[src/rtl/dmem_arb_pkg.sv]
// Shared constants for the data-memory arbiter: FSM encodings, requester IDs
// and funct3 access-size codes.
package dmem_arb_pkg;

    localparam logic [1:0] ST_IDLE   = 2'd0;
    localparam logic [1:0] ST_ACCESS = 2'd1;
    localparam logic [1:0] ST_RESP   = 2'd2;

    typedef enum logic {
        REQ_CORE = 1'b0,
        REQ_DBG  = 1'b1
    } req_id_e;

    localparam logic [1:0] SZ_B = 2'b00;
    localparam logic [1:0] SZ_H = 2'b01;
    localparam logic [1:0] SZ_W = 2'b10;

    // Value parked on mem_funct3 whenever no access is in flight.
    localparam logic [2:0] F3_IDLE = 3'b010;

endpackage

[src/rtl/dmem_arbiter_if.sv]
// Bundle of the core, debug and memory-side signals of dmem_arbiter.
// slave = the arbiter, master = requesters plus the data memory.
interface dmem_arbiter_if #(
    parameter int ADDR_WIDTH = 32,
    parameter int DATA_WIDTH = 32
);
    logic                  core_req;
    logic                  core_we;
    logic [ADDR_WIDTH-1:0] core_addr;
    logic [DATA_WIDTH-1:0] core_wdata;
    logic [2:0]            core_funct3;
    logic                  core_gnt;
    logic                  core_rvalid;
    logic [DATA_WIDTH-1:0] core_rdata;
    logic                  core_err;

    logic                  dbg_req;
    logic                  dbg_we;
    logic [ADDR_WIDTH-1:0] dbg_addr;
    logic [DATA_WIDTH-1:0] dbg_wdata;
    logic [2:0]            dbg_funct3;
    logic                  dbg_gnt;
    logic                  dbg_rvalid;
    logic [DATA_WIDTH-1:0] dbg_rdata;
    logic                  dbg_err;

    logic                  mem_wr_en;
    logic [ADDR_WIDTH-1:0] mem_addr;
    logic [DATA_WIDTH-1:0] mem_wr_data;
    logic [2:0]            mem_funct3;
    logic [DATA_WIDTH-1:0] mem_rd_data;

    modport slave (
        input  core_req, core_we, core_addr, core_wdata, core_funct3,
        output core_gnt, core_rvalid, core_rdata, core_err,
        input  dbg_req, dbg_we, dbg_addr, dbg_wdata, dbg_funct3,
        output dbg_gnt, dbg_rvalid, dbg_rdata, dbg_err,
        output mem_wr_en, mem_addr, mem_wr_data, mem_funct3,
        input  mem_rd_data
    );

    modport master (
        output core_req, core_we, core_addr, core_wdata, core_funct3,
        input  core_gnt, core_rvalid, core_rdata, core_err,
        output dbg_req, dbg_we, dbg_addr, dbg_wdata, dbg_funct3,
        input  dbg_gnt, dbg_rvalid, dbg_rdata, dbg_err,
        input  mem_wr_en, mem_addr, mem_wr_data, mem_funct3,
        output mem_rd_data
    );

endinterface

[src/rtl/dmem_align_check.sv]
// Combinational legality check for a data-memory access: illegal size,
// misalignment for halfword/word, or byte address beyond the memory.
module dmem_align_check
    import dmem_arb_pkg::*;
#(
    parameter int ADDR_WIDTH = 32,
    parameter int MEM_SIZE   = 64
) (
    input  logic [ADDR_WIDTH-1:0] addr_i,
    input  logic [2:0]            funct3_i,
    output logic                  err_o
);

    localparam logic [ADDR_WIDTH-1:0] LIMIT = ADDR_WIDTH'(MEM_SIZE * 4);

    logic misaligned;
    // Sign/zero-extension bit plays no part in legality.
    logic unused_ext;
    assign unused_ext = funct3_i[2];

    always_comb begin
        misaligned = 1'b0;
        case (funct3_i[1:0])
            SZ_B:    misaligned = 1'b0;
            SZ_H:    misaligned = addr_i[0];
            SZ_W:    misaligned = (addr_i[1:0] != 2'b00);
            default: misaligned = 1'b1;
        endcase
    end

    assign err_o = misaligned | (addr_i >= LIMIT);

endmodule

[src/rtl/dmem_arbiter.sv]
// Shares the data-memory port between core MEM stage and debug port: grant,
// one ACCESS cycle, one registered RESP cycle. DMEM_ARB_RR_EN selects round-robin.
module dmem_arbiter
    import dmem_arb_pkg::*;
#(
    parameter int ADDR_WIDTH = 32,
    parameter int DATA_WIDTH = 32,
    parameter int MEM_SIZE   = 64
) (
    input  logic          clk,
    input  logic          rst_n,
    dmem_arbiter_if.slave bus
);

    logic [1:0]            state_q, state_d;
    logic                  lat_we_q;
    logic [ADDR_WIDTH-1:0] lat_addr_q;
    logic [DATA_WIDTH-1:0] lat_wdata_q;
    logic [2:0]            lat_f3_q;
    req_id_e               lat_id_q;
    logic [DATA_WIDTH-1:0] rsp_data_q;
    logic                  rsp_err_q;

    logic can_grant, core_wins, grant, acc_err;
    logic in_access, in_resp, core_rvalid, dbg_rvalid;

    assign in_access = (state_q == ST_ACCESS);
    assign in_resp   = (state_q == ST_RESP);
    // Grants are combinational, so they are also held off while reset is asserted.
    assign can_grant = rst_n & (state_q == ST_IDLE || state_q == ST_RESP);

`ifdef DMEM_ARB_RR_EN
    req_id_e last_q;
    assign core_wins = bus.core_req & (~bus.dbg_req | (last_q == REQ_DBG));
`else
    assign core_wins = bus.core_req;
`endif

    assign grant        = can_grant & (bus.core_req | bus.dbg_req);
    assign bus.core_gnt = can_grant & core_wins;
    assign bus.dbg_gnt  = can_grant & bus.dbg_req & ~core_wins;

    dmem_align_check #(
        .ADDR_WIDTH (ADDR_WIDTH),
        .MEM_SIZE   (MEM_SIZE)
    ) u_align_check (
        .addr_i   (lat_addr_q),
        .funct3_i (lat_f3_q),
        .err_o    (acc_err)
    );

    always_comb begin
        state_d = state_q;
        case (state_q)
            ST_IDLE:   if (grant) state_d = ST_ACCESS;
            ST_ACCESS: state_d = ST_RESP;
            ST_RESP:   state_d = grant ? ST_ACCESS : ST_IDLE;
            default:   state_d = ST_IDLE;
        endcase
    end

    always_ff @(posedge clk or negedge rst_n) begin
        if (!rst_n) begin
            state_q     <= ST_IDLE;
            lat_we_q    <= 1'b0;
            lat_addr_q  <= '0;
            lat_wdata_q <= '0;
            lat_f3_q    <= 3'b000;
            lat_id_q    <= REQ_CORE;
            rsp_data_q  <= '0;
            rsp_err_q   <= 1'b0;
        end else begin
            state_q <= state_d;
            if (grant) begin
                lat_id_q    <= core_wins ? REQ_CORE : REQ_DBG;
                lat_we_q    <= core_wins ? bus.core_we     : bus.dbg_we;
                lat_addr_q  <= core_wins ? bus.core_addr   : bus.dbg_addr;
                lat_wdata_q <= core_wins ? bus.core_wdata  : bus.dbg_wdata;
                lat_f3_q    <= core_wins ? bus.core_funct3 : bus.dbg_funct3;
            end
            // Memory returns load data already sized and extended.
            if (in_access) begin
                rsp_data_q <= (lat_we_q | acc_err) ? '0 : bus.mem_rd_data;
                rsp_err_q  <= acc_err;
            end
        end
    end

`ifdef DMEM_ARB_RR_EN
    always_ff @(posedge clk or negedge rst_n) begin
        if (!rst_n) begin
            last_q <= REQ_DBG;
        end else if (grant) begin
            last_q <= core_wins ? REQ_CORE : REQ_DBG;
        end
    end
`endif

    assign bus.mem_wr_en   = in_access & lat_we_q & ~acc_err;
    assign bus.mem_addr    = in_access ? lat_addr_q  : '0;
    assign bus.mem_wr_data = in_access ? lat_wdata_q : '0;
    assign bus.mem_funct3  = in_access ? lat_f3_q    : F3_IDLE;

    assign core_rvalid     = in_resp & (lat_id_q == REQ_CORE);
    assign dbg_rvalid      = in_resp & (lat_id_q == REQ_DBG);
    assign bus.core_rvalid = core_rvalid;
    assign bus.dbg_rvalid  = dbg_rvalid;
    assign bus.core_rdata  = core_rvalid ? rsp_data_q : '0;
    assign bus.dbg_rdata   = dbg_rvalid  ? rsp_data_q : '0;
    assign bus.core_err    = core_rvalid & rsp_err_q;
    assign bus.dbg_err     = dbg_rvalid  & rsp_err_q;

endmodule

[src/flat_wrapper.sv]
// flat-port wrapper written by rule: the top's interface ports become plain ports
module dmem_arbiter_flat import dmem_arb_pkg::*;
#(
    parameter int ADDR_WIDTH = 32,
    parameter int DATA_WIDTH = 32,
    parameter int MEM_SIZE   = 64
)
  (clk, rst_n, bus_core_req, bus_core_we, bus_core_addr, bus_core_wdata, bus_core_funct3, bus_core_gnt, bus_core_rvalid, bus_core_rdata, bus_core_err, bus_dbg_req, bus_dbg_we, bus_dbg_addr, bus_dbg_wdata, bus_dbg_funct3, bus_dbg_gnt, bus_dbg_rvalid, bus_dbg_rdata, bus_dbg_err, bus_mem_wr_en, bus_mem_addr, bus_mem_wr_data, bus_mem_funct3, bus_mem_rd_data);
  dmem_arbiter_if #(.ADDR_WIDTH(ADDR_WIDTH), .DATA_WIDTH(DATA_WIDTH)) bus_i ();
  input  logic clk;
  input  logic rst_n;
  input wire logic [$bits(bus_i.core_req)-1:0] bus_core_req;
  input wire logic [$bits(bus_i.core_we)-1:0] bus_core_we;
  input wire logic [$bits(bus_i.core_addr)-1:0] bus_core_addr;
  input wire logic [$bits(bus_i.core_wdata)-1:0] bus_core_wdata;
  input wire logic [$bits(bus_i.core_funct3)-1:0] bus_core_funct3;
  output wire logic [$bits(bus_i.core_gnt)-1:0] bus_core_gnt;
  output wire logic [$bits(bus_i.core_rvalid)-1:0] bus_core_rvalid;
  output wire logic [$bits(bus_i.core_rdata)-1:0] bus_core_rdata;
  output wire logic [$bits(bus_i.core_err)-1:0] bus_core_err;
  input wire logic [$bits(bus_i.dbg_req)-1:0] bus_dbg_req;
  input wire logic [$bits(bus_i.dbg_we)-1:0] bus_dbg_we;
  input wire logic [$bits(bus_i.dbg_addr)-1:0] bus_dbg_addr;
  input wire logic [$bits(bus_i.dbg_wdata)-1:0] bus_dbg_wdata;
  input wire logic [$bits(bus_i.dbg_funct3)-1:0] bus_dbg_funct3;
  output wire logic [$bits(bus_i.dbg_gnt)-1:0] bus_dbg_gnt;
  output wire logic [$bits(bus_i.dbg_rvalid)-1:0] bus_dbg_rvalid;
  output wire logic [$bits(bus_i.dbg_rdata)-1:0] bus_dbg_rdata;
  output wire logic [$bits(bus_i.dbg_err)-1:0] bus_dbg_err;
  output wire logic [$bits(bus_i.mem_wr_en)-1:0] bus_mem_wr_en;
  output wire logic [$bits(bus_i.mem_addr)-1:0] bus_mem_addr;
  output wire logic [$bits(bus_i.mem_wr_data)-1:0] bus_mem_wr_data;
  output wire logic [$bits(bus_i.mem_funct3)-1:0] bus_mem_funct3;
  input wire logic [$bits(bus_i.mem_rd_data)-1:0] bus_mem_rd_data;
  assign bus_i.core_req = bus_core_req;
  assign bus_i.core_we = bus_core_we;
  assign bus_i.core_addr = bus_core_addr;
  assign bus_i.core_wdata = bus_core_wdata;
  assign bus_i.core_funct3 = bus_core_funct3;
  assign bus_core_gnt = bus_i.core_gnt;
  assign bus_core_rvalid = bus_i.core_rvalid;
  assign bus_core_rdata = bus_i.core_rdata;
  assign bus_core_err = bus_i.core_err;
  assign bus_i.dbg_req = bus_dbg_req;
  assign bus_i.dbg_we = bus_dbg_we;
  assign bus_i.dbg_addr = bus_dbg_addr;
  assign bus_i.dbg_wdata = bus_dbg_wdata;
  assign bus_i.dbg_funct3 = bus_dbg_funct3;
  assign bus_dbg_gnt = bus_i.dbg_gnt;
  assign bus_dbg_rvalid = bus_i.dbg_rvalid;
  assign bus_dbg_rdata = bus_i.dbg_rdata;
  assign bus_dbg_err = bus_i.dbg_err;
  assign bus_mem_wr_en = bus_i.mem_wr_en;
  assign bus_mem_addr = bus_i.mem_addr;
  assign bus_mem_wr_data = bus_i.mem_wr_data;
  assign bus_mem_funct3 = bus_i.mem_funct3;
  assign bus_i.mem_rd_data = bus_mem_rd_data;
  dmem_arbiter #(.ADDR_WIDTH(ADDR_WIDTH), .DATA_WIDTH(DATA_WIDTH), .MEM_SIZE(MEM_SIZE)) u_core (.clk(clk), .rst_n(rst_n), .bus(bus_i));
endmodule
[config.mk]
export PLATFORM = ihp-sg13g2
export DESIGN_NAME = dmem_arbiter_flat
export DESIGN_NICKNAME = d
export VERILOG_FILES = /design/src/rtl/dmem_arb_pkg.sv /design/src/rtl/dmem_arbiter_if.sv /design/src/rtl/dmem_align_check.sv /design/src/rtl/dmem_arbiter.sv /design/src/flat_wrapper.sv
export SDC_FILE = /design/constraint.sdc
export NUM_CORES = 1
export LEC_CHECK = 0
export BUFFER_PORTS_ARGS = -buffer_cell sg13g2_buf_2
export CAP_MARGIN = 5
export CORE_ASPECT_RATIO = 1.75
export CORE_UTILIZATION = 30
export CTS_CLUSTER_DIAMETER = 60
export DETAILED_ROUTE_END_ITERATION = 7
export GPL_ROUTABILITY_DRIVEN = 0
export SYNTH_ARGS = -nofsm -noshare
export SYNTH_HDL_FRONTEND = slang
export SYNTH_SLANG_ARGS = --single-unit
[constraint.sdc]
create_clock -name clk -period 1.5 [get_ports clk]
set_clock_uncertainty 0.2 [all_clocks]
set_input_delay 0.075 -clock clk [delete_from_list [all_inputs] [get_ports clk]]
set_output_delay 0.075 -clock clk [all_outputs]
set_load 0.02 [all_outputs]
==> results of run 1 <==
[how the worst max path moves through the flow]
| stage | startpoint | end | cells past startpoint | slack (ns) |
|---|---|---|---|---|
| floorplan | u_core.lat_addr_q[27]$_DFFE_PN0P_ | u_core.rsp_data_q[10]$_DFFE_PN0P_ | 6 | 0.25 |
| global route | u_core.lat_addr_q[26]$_DFFE_PN0P_ | u_core.rsp_data_q[23]$_DFFE_PN0P_ | 8 | -0.17 |
| CTS | u_core.lat_addr_q[13]$_DFFE_PN0P_ | bus_mem_wr_en | 6 | -0.007 |
| detailed placement | u_core.lat_addr_q[29]$_DFFE_PN0P_ | u_core.rsp_data_q[18]$_DFFE_PN0P_ | 7 | -0.04 |
| global placement | u_core.lat_addr_q[20]$_DFFE_PN0P_ | u_core.rsp_data_q[15]$_DFFE_PN0P_ | 6 | 0.02 |
| finish | u_core.lat_addr_q[26]$_DFFE_PN0P_ | u_core.rsp_data_q[23]$_DFFE_PN0P_ | 8 | -0.03 |
[critical path: cells and delay by family (launching register included)]
kind            cells  cell delay [ns]
compound gates      1             0.10
simple gates        3             0.48
flops               1             0.19
buf+inv             4             0.41
[per-layer routing]
metal,vias to the layer above,routed length [um],GRT usage (%)
Metal1,3439,-,-
Metal2,3026,17800,23.8
Metal3,142,12900,12.0
Metal4,0,1310,0.537
Metal5,-,0,0
[stage by stage]
stage	util (%)	cell area [sq um]	setup TNS [ns]	hold slack, ns	setup WS [ns]
floorplan	-	10200	0	-0.0280	0.248
global placement	39.7	13300	0	0.0495	0.0212
detailed placement	39.7	13300	-0.438	0.0536	-0.0400
CTS	50.8	17100	-0.0129	0.0699	-0.00696
global route	51.2	17200	-4.29	0.0411	-0.166
finish	51.2	17200	-0.197	0.0630	-0.0297
[area by class of cell]
class / count / area share [%]
repair buffers: 602 / 39.2
flip-flops and latches: 104 / 29.7
multi-input cells: 494 / 25.3
clock buffers: 17 / 4.36
inverters: 37 / 1.28
clock inverters: 8 / 0.253
[repair_timing]
action,CTS,global route
hold endpoints to repair,104,0
endpoints found under the setup margin,58,129
gates cloned,0,0
setup buffers,9,5
pin swaps,5,6
hold buffers,171,0
resized for setup,19,17
[logic make-up after synthesis]
| kind of cell | after synthesis |
|---|---|
| flip-flops | 104 |
| AO/OA/AOI/OAI | 172 |
| AND/OR/NAND/NOR | 322 |
| buffers and inverters | 92 |
[power breakdown]
group | total, W | switching [W] | internal (W)
Combinational | 0.00127 | 0.000555 | 0.000719
Sequential | 0.00425 | 0.000121 | 0.00413
Clock | 0.00243 | 0.000815 | 0.00161
Total | 0.00796 | 0.00149 | 0.00647
[placed cells by master, fill, tap and decap left out]
cell type / n
buf_8: 10
or4_1: 1
nand2b_1: 1
buf_2: 326
inv_1: 43
nor4_1: 4
nand3_1: 1
nor2_1: 2
dfrbpq_2: 3
a21oi_1: 70
and2_1: 132
nor3_1: 3
nor2b_1: 69
nor4_2: 2
and2_2: 1
a22oi_1: 1
nand4_1: 1
nand2_1: 101
inv_4: 1
buf_16: 17
or2_1: 1
dfrbpq_1: 101
buf_1: 90
and3_1: 1
o21ai_1: 101
inv_8: 1
dlygate4sd3_1: 171
buf_4: 5
nand2_2: 1
nor2_2: 1
[state kept, by name, summed over array words and instances, names as in the netlist]
name	count
u_core.lat_f3_q	3
u_core.lat_addr_q	32
u_core.state_q	2
u_core.lat_id_q	1
u_core.lat_wdata_q	32
u_core.rsp_data_q	32
u_core.lat_we_q	1
u_core.rsp_err_q	1
==> impl_metrics.env, run 1 <==
export IMPL_crit_chain="nor4_2, buf_2, nand4_1, buf_1, or4_1, buf_8, buf_16, o21ai_1"
export IMPL_gr_total_overflow=0
export IMPL_drv_cap=0
export IMPL_drt_pass1_iterations=5
export IMPL_worstPathMaxFanout=8
export IMPL_synth_common_cells="and2_1 (133), dfrbpq_1 (104), nand2_1 (101), o21ai_1 (101), a21oi_1 (70)"
export IMPL_required_ns=1.46
export IMPL_io_pins=310
export IMPL_die_w_um=174
export IMPL_clockRootBuffer="buf_8"
export IMPL_worstSetupStartpointType="flip-flop"
export IMPL_finalMaxSlewViolations=0
export IMPL_regToRegEndpoint="u_core.rsp_data_q[23]$_DFFE_PN0P_"
export IMPL_synth_simple_area_share_pct=27.1
export IMPL_slew_headroom_pct=90.2
export IMPL_synth_nets=862
export IMPL_antenna_found_initial=0
export IMPL_hold_path_cell_count=4
export IMPL_fmax_mhz=654
export IMPL_grt_start_max_net_pins=17
export IMPL_taps=0
export IMPL_p_leak_nw=1180
export IMPL_grt_pass1_vias=6640
export IMPL_cp_slowest_stage_delay_ns=0.19
export IMPL_ir_worst_vdd_mv=9.59
export IMPL_post_synth_top_area_fraction_pct=50.1
export IMPL_dieArea_sq_um=48500
export IMPL_h_tree_depth=4
export IMPL_synth_compound_area_share_pct=15.4
export IMPL_drt_total_wl_um=32000
export IMPL_diodes=0
export IMPL_rr_worst_depth=8
export IMPL_multiInputGateArea_sq_um=4350
export IMPL_seq_area_sq_um=5100
export IMPL_tritoncts="done"
export IMPL_post_synth_top_count_cell="and2_1"
export IMPL_synth_comb_area_leader="simple AND/OR/NAND/NOR gates"
export IMPL_muxShareOfSynthArea_pct=0
export IMPL_clkSlewWorstSetupHoldPaths_ns=0.03
export IMPL_rr_startpoint="u_core.lat_addr_q[26]$_DFFE_PN0P_"
export IMPL_grt_pass1_wl_um=47300
export IMPL_setup_worst_path_end_class="flip-flop"
export IMPL_synth_xor_area_share_pct=0
export IMPL_fin_crit_sh_pct=102
export IMPL_cts_buffers=17
export IMPL_cp_slowest_cell="dfrbpq_2"
export IMPL_ant_nets=0
export IMPL_timing_final_hold_violations=0
export IMPL_coreArea_sq_um=33600
export IMPL_start_util_pct=30.3
export IMPL_fp_dieH_um=279
export IMPL_areaGrowthSynthToFinish_pct=69.1
export IMPL_p_total_w=0.00796
export IMPL_finalNonFillerCells=1262
export IMPL_yosys_warnings=1
export IMPL_track_usage_pct=8.70
export IMPL_std_cell_rows=64
export IMPL_syn_area_per_cell_sq_um=14.7
export IMPL_power_density_nw_per_um2=463
export IMPL_dp_cells=1053
export IMPL_insertion_delay_ns=0.31
export IMPL_syn_area_sq_um=10200
export IMPL_num_vias=6607
export IMPL_port_buffers=309
export IMPL_cts_sinks=104
export IMPL_drt_iter0_markers=340
export IMPL_ys_flop_type="dfrbpq_1"
export IMPL_via_per_inst=5.24
export IMPL_holdPathEnd="u_core.lat_we_q$_DFFE_PN0P_"
export IMPL_synth_largest_area_cell="dfrbpq_1"
export IMPL_ys_top_cells_by_area="dfrbpq_1 (50%), and2_1 (12%), o21ai_1 (9.0%)"
export IMPL_min_delay_start="bus_core_req"
export IMPL_path_class="reg -> reg"
export IMPL_synth_seq_area_share_pct=50.1
export IMPL_ys_ff_latch=104
export IMPL_status="finished, violations left"
export IMPL_synthCells=690
export IMPL_nNetsFinal=1428
export IMPL_dp_hpwl_um=24500
export IMPL_violations="fanout limit, setup timing"
export IMPL_finalSetupViolations=14
export IMPL_rsz0062_at_grt="yes"
export IMPL_drc=0
export IMPL_synth_distinct_cells=24
export IMPL_drive_gt1_share_pct=29.2
export IMPL_worst_pin_slew_ns=0.245
export IMPL_hp_class="in -> reg"
export IMPL_setup_slack_ns=-0.0297
export IMPL_wl_per_cell_um=25.4
export IMPL_nFillCells=1900
export IMPL_critical_path_arrival_ns=1.49
export IMPL_final_min_clock_period_ns=1.53
export IMPL_drv_fanout=1
export IMPL_clock_tree_buffer_depth=2
export IMPL_r2r_slack_ns=-0.03
No activity file was read; power rests on OpenSTA's default activity.
==> inputs of run 2 (changes only) <==
clock period = 1.9 ns   (was 1.5 ns; I/O delays follow)
==> run 2 against run 1 <==
Net effect:
- the flow finishes with violations (fanout limit)
- cell count down 2.1%
- flip-flop and latch count stayed put
- critical endpoint is now bus_mem_wr_data[15]
- final area decreased by 2.7%
- count of clock-buffer cells in the layout unchanged
- highest routed layer unchanged
- critical path depth decreased by 1
==> impl_metrics.env, run 2 (synthesized netlist as in run 1, its figures left out) <==
export IMPL_via_per_inst=5.22
export IMPL_drc=0
export IMPL_insertion_delay_ns=0.30
export IMPL_std_cell_rows=64
export IMPL_clock_power_share_pct=30.9
export IMPL_p_int_w=0.00507
export IMPL_r2r_slack_ns=0.26
export IMPL_tritoncts="done"
export IMPL_clock_tree_buffer_depth=2
export IMPL_clkSlewWorstSetupHoldPaths_ns=0.03
export IMPL_dp_hpwl_um=24600
export IMPL_cts_setup_buffers=0
export IMPL_wl_per_cell_um=26.1
export IMPL_finalMaxSlewViolations=0
export IMPL_worst_pin_slew_ns=0.504
export IMPL_num_vias=6449
export IMPL_io_pins=310
export IMPL_worstSetupStartpointType="flip-flop"
export IMPL_drv_cap=0
export IMPL_start_util_pct=30.3
export IMPL_drv_fanout=1
export IMPL_drive_gt1_share_pct=27.1
export IMPL_diodes=0
export IMPL_h_tree_depth=4
export IMPL_cts_buffers=17
export IMPL_setup_worst_path_end_class="output port"
export IMPL_fp_dieH_um=279
export IMPL_critPathLaunch="u_core.state_q[0]$_DFFE_PN0P_"
export IMPL_min_delay_start="u_core.lat_f3_q[2]$_DFFE_PN0P_"
export IMPL_nFillCells=1963
export IMPL_final_setup_tns_ns=0
export IMPL_rr_startpoint="u_core.lat_addr_q[20]$_DFFE_PN0P_"
export IMPL_wl_metal3_um=12800
export IMPL_rsz0062_at_grt="no"
export IMPL_hp_class="reg -> reg"
export IMPL_fmax_mhz=570
export IMPL_stdcell_area_sq_um=16700
export IMPL_ant_nets=0
export IMPL_drt_total_wl_um=32300
export IMPL_coreArea_sq_um=33600
export IMPL_power_density_nw_per_um2=374
export IMPL_swShare_pct=19.0
export IMPL_metal2_length_um=18600
export IMPL_die_w_um=174
export IMPL_gr_total_overflow=0
export IMPL_finalSetupViolations=0
export IMPL_drt_pass1_iterations=4
export IMPL_grt_pass1_wl_um=47700
export IMPL_final_min_clock_period_ns=1.76
export IMPL_final_cell_mix="buf_2 (313), dlygate4sd3_1 (171), and2_1 (133), dfrbpq_1 (104)"
export IMPL_ir_worst_vdd_mv=6.42
export IMPL_p_seq_share_pct=53.6
export IMPL_antenna_found_initial=0
export IMPL_cts_sinks=104
export IMPL_critical_path_arrival_ns=1.46
export IMPL_grt_start_max_net_pins=17
export IMPL_post_dp_cell_area_sq_um=13100
export IMPL_slew_headroom_pct=79.9
export IMPL_final_common_cell="buf_2"
export IMPL_required_ns=1.60
export IMPL_path_class="reg -> out"
export IMPL_setup_slack_ns=0.145
export IMPL_taps=0
export IMPL_violations="fanout limit"
export IMPL_fin_crit_sh_pct=92.4
export IMPL_areaGrowthSynthToFinish_pct=64.5
export IMPL_status="finished, violations left"
export IMPL_nNetsFinal=1401
export IMPL_timing_final_hold_violations=0
export IMPL_place_ws_ns=0.251
export IMPL_worstPathMaxFanout=8
export IMPL_p_leak_nw=1190
export IMPL_clockRootBuffer="buf_8"
export IMPL_wl_metal4_um=927
export IMPL_track_usage_pct=8.84
export IMPL_top_regs="u_core.lat_addr_q x32, u_core.lat_wdata_q x32, u_core.rsp_data_q x32"
export IMPL_combinationalPowerShare_pct=15.5
export IMPL_drt_iter0_markers=373
export IMPL_power_net_switching_w=0.00119
export IMPL_dieArea_sq_um=48500
export IMPL_grt_pass1_vias=6535
export IMPL_port_buffers=309
[run 2: changes by cell type in the layout (fill, tap and decap cells not counted), moves of 2 or more]
| cell | previous run | this run |
|---|---|---|
| buf_4 | 5 | 1 |
| dfrbpq_2 | 3 | 0 |
| nor4_1 | 4 | 6 |
| nor4_2 | 2 | 0 |
| dfrbpq_1 | 101 | 104 |
| buf_8 | 10 | 1 |
| buf_2 | 326 | 313 |
[run 2: power by group through the flow]
stage	Clock [W]	Sequential (W)	Combinational, W
global route	0.00206	0.00338	0.00106
finish	0.00193	0.00336	0.000971
detailed placement	0	0.00339	0.000708
floorplan	0	0.00335	0.000375
CTS	0.00200	0.00336	0.000961
global placement	0	0.00338	0.000700
[run 2: layout make-up]
| type | count | area [sq um] | share of cell area (%) |
|---|---|---|---|
| clock buffers | 17 | 749 | 4.48 |
| clock inverters | 8 | 43.5 | 0.260 |
| inverters | 37 | 212 | 1.27 |
| multi-input cells | 494 | 4330 | 25.9 |
| flip-flops and latches | 104 | 5090 | 30.5 |
| repair buffers | 575 | 6300 | 37.7 |
[run 2: repair_timing]
action,4_1_cts,5_1_grt
endpoints found under the setup margin,0,27
gates resized for setup,0,1
hold endpoints to repair,107,0
hold buffers,171,0
[run 2: final timing paths]
check / cells past startpoint / to
worst max-delay path: 7 / bus_mem_wr_data[15]
worst min-delay path: 2 / u_core.lat_f3_q[2]$_DFFE_PN0P_
worst max register to register: 5 / u_core.rsp_data_q[13]$_DFFE_PN0P_
worst min register to register: 2 / u_core.lat_f3_q[2]$_DFFE_PN0P_
max in group asynchronous: 6 / u_core.lat_wdata_q[4]$_DFFE_PN0P_
min in group asynchronous: 2 / u_core.lat_addr_q[10]$_DFFE_PN0P_
[run 2: routing by layer]
layer	share of wire, %	vias up	global-route usage, %
Metal4	2.9	0	0.226
Metal3	40	140	11.9
Metal5	0	-	0
Metal2	58	2919	24.8
Metal1	-	3390	-
[run 2: through the flow]
| stage | total power, W | hold WS, ns | utilization, % | instances |
|---|---|---|---|---|
| after floorplan | 0.00372 | -0.00799 | - | 690 |
| after detailed placement | 0.00409 | 0.0732 | 39.1 | 1039 |
| after CTS | 0.00631 | 0.0832 | 49.8 | 1235 |
| after global placement | 0.00408 | 0.0705 | 39.1 | 1039 |
| after global routing | 0.00650 | 0.0991 | 49.8 | 1235 |
| final | 0.00626 | 0.0807 | 49.8 | 1235 |
[run 2: critical path, cell delays in order (launching register included)]
cell,delay [ns]
dfrbpq_1,0.22
nand2_2,0.16
inv_4,0.06
buf_1,0.18
buf_1,0.14
buf_1,0.16
and2_1,0.14
buf_2,0.11
==> inputs of run 3 (changes only) <==
CELL_PAD_IN_SITES_DETAIL_PLACEMENT = 0   (was not set)
CELL_PAD_IN_SITES_GLOBAL_PLACEMENT = 2   (was not set)
PLACE_DENSITY_LB_ADDON = 0.1   (was not set)
==> run 3 against run 2 <==
Net effect:
- the run still ends with fanout limit unresolved
- sequential power barely moved
- combinational power shrank 1%
- final area increased by 0.25%
- critical endpoint is now bus_mem_addr[20]
- largest power group unchanged
- highest routed layer unchanged
==> impl_metrics.env, run 3 (synthesized netlist as in run 1, its figures left out) <==
export IMPL_areaGrowthSynthToFinish_pct=64.9
export IMPL_status="finished, violations left"
export IMPL_track_usage_pct=8.68
export IMPL_drt_total_wl_um=31100
export IMPL_antenna_found_initial=0
export IMPL_fmax_mhz=580
export IMPL_grt_start_max_net_pins=17
export IMPL_worst_pin_slew_ns=0.251
export IMPL_hp_class="in -> reg"
export IMPL_dieArea_sq_um=48500
export IMPL_nNetsFinal=1406
export IMPL_setup_worst_path_end_class="output port"
export IMPL_taps=0
export IMPL_clock_tree_buffer_depth=2
export IMPL_ir_worst_vdd_mv=6.76
export IMPL_io_pins=310
export IMPL_setup_slack_ns=0.177
export IMPL_start_util_pct=30.3
export IMPL_tritoncts="done"
export IMPL_cts_sinks=104
export IMPL_wl_per_cell_um=25.1
export IMPL_place_ws_ns=0.247
export IMPL_fin_crit_sh_pct=90.7
export IMPL_ant_nets=0
export IMPL_finalSetupViolations=0
export IMPL_clockRootBuffer="buf_8"
export IMPL_p_total_w=0.00625
export IMPL_die_w_um=174
export IMPL_num_vias=6144
export IMPL_worstSetupStartpointType="flip-flop"
export IMPL_drc=0
export IMPL_violations="fanout limit"
export IMPL_path_class="reg -> out"
export IMPL_wl_metal4_um=358
export IMPL_rr_worst_depth=6
export IMPL_grt_pass1_vias=6612
export IMPL_power_density_nw_per_um2=373
export IMPL_coreArea_sq_um=33600
export IMPL_timing_hold_ws_ns=0.0644
export IMPL_metal2_length_um=16500
export IMPL_final_common_cell="buf_2"
export IMPL_wl_metal3_um=14200
export IMPL_rsz0062_at_grt="no"
export IMPL_insertion_delay_ns=0.30
export IMPL_finalMaxSlewViolations=0
export IMPL_hold_path_cell_count=4
export IMPL_h_tree_depth=4
export IMPL_cts_buffers=17
export IMPL_drv_cap=0
export IMPL_fp_dieH_um=279
export IMPL_diodes=0
export IMPL_drive_gt1_share_pct=27.1
export IMPL_nFillCells=2032
export IMPL_slew_headroom_pct=90.0
export IMPL_top_regs="u_core.lat_addr_q x32, u_core.lat_wdata_q x32, u_core.rsp_data_q x32"
export IMPL_via_per_inst=4.95
export IMPL_drt_pass1_iterations=4
export IMPL_dp_hpwl_um=25300
export IMPL_final_cell_mix="buf_2 (315), dlygate4sd3_1 (172), and2_1 (133), dfrbpq_1 (104)"
export IMPL_std_cell_rows=64
export IMPL_drv_fanout=1
export IMPL_final_setup_tns_ns=0
export IMPL_drt_iter0_markers=294
export IMPL_clkSlewWorstSetupHoldPaths_ns=0.03
export IMPL_required_ns=1.60
export IMPL_gr_total_overflow=0
export IMPL_p_leak_nw=1180
export IMPL_worstPathMaxFanout=8
export IMPL_critical_path_arrival_ns=1.43
export IMPL_grt_pass1_wl_um=47100
export IMPL_timing_final_hold_violations=0
export IMPL_port_buffers=309
export IMPL_final_min_clock_period_ns=1.72
## run 3: power breakdown
part           total [W]  internal (W)  switching [W]
Combinational   0.000961      0.000542       0.000419
Sequential       0.00336       0.00326      0.0000960
Clock            0.00193       0.00127       0.000656
## run 3: repair_timing
action                                  in CTS  in global routing
setup buffers                                0                  5
hold buffers                               172                  0
endpoints found under the hold margin      105                  0
resized for setup                            0                  2
endpoints found under the setup margin       0                 14
## run 3: metrics by stage
step | cell area (sq um) | std cells | utilization, %
final | 16800 | 1240 | 50.0
after CTS | 16700 | 1235 | 49.8
after floorplan | 10200 | 690 | -
after global placement | 13100 | 1038 | 39.1
after detailed placement | 13100 | 1038 | 39.1
after global routing | 16800 | 1240 | 50.0
## run 3: layout make-up
type	instances	area, sq um	share of cell area [%]
Clock buffer	17	749	4.47
Clock inverter	8	43.5	0.260
Inverter	37	212	1.27
Multi-Input combinational cell	494	4320	25.8
Sequential cell	104	5090	30.4
Timing Repair Buffer	580	6350	37.9
## run 3: routing by layer
| layer | share of wire, % | vias to the layer above | global-route usage, % |
|---|---|---|---|
| Metal3 | 46 | 61 | 13.6 |
| Metal1 | - | 3385 | - |
| Metal4 | 1.2 | 0 | 0.132 |
| Metal2 | 53 | 2698 | 22.0 |
| Metal5 | 0 | - | 0 |
## run 3: worst paths after layout
check | slack [ns] | end | from
worst max-delay path | 0.18 | bus_mem_addr[20] | u_core.state_q[0]$_DFFE_PN0P_
worst min-delay path | 0.06 | u_core.lat_addr_q[10]$_DFFE_PN0P_ | bus_core_req
worst max register to register | 0.28 | u_core.rsp_data_q[24]$_DFFE_PN0P_ | u_core.lat_addr_q[27]$_DFFE_PN0P_
worst min register to register | 0.08 | u_core.lat_wdata_q[7]$_DFFE_PN0P_ | u_core.lat_wdata_q[7]$_DFFE_PN0P_
max in group asynchronous | 0.38 | u_core.lat_wdata_q[25]$_DFFE_PN0P_ | rst_n
min in group asynchronous | 0.20 | u_core.lat_addr_q[23]$_DFFE_PN0P_ | rst_n
## run 3: critical path, cell delays in order (launching register included)
cell	delay (ns)
dfrbpq_1	0.22
nand2_2	0.13
inv_4	0.07
buf_1	0.16
buf_2	0.15
buf_1	0.15
and2_1	0.13
buf_2	0.11
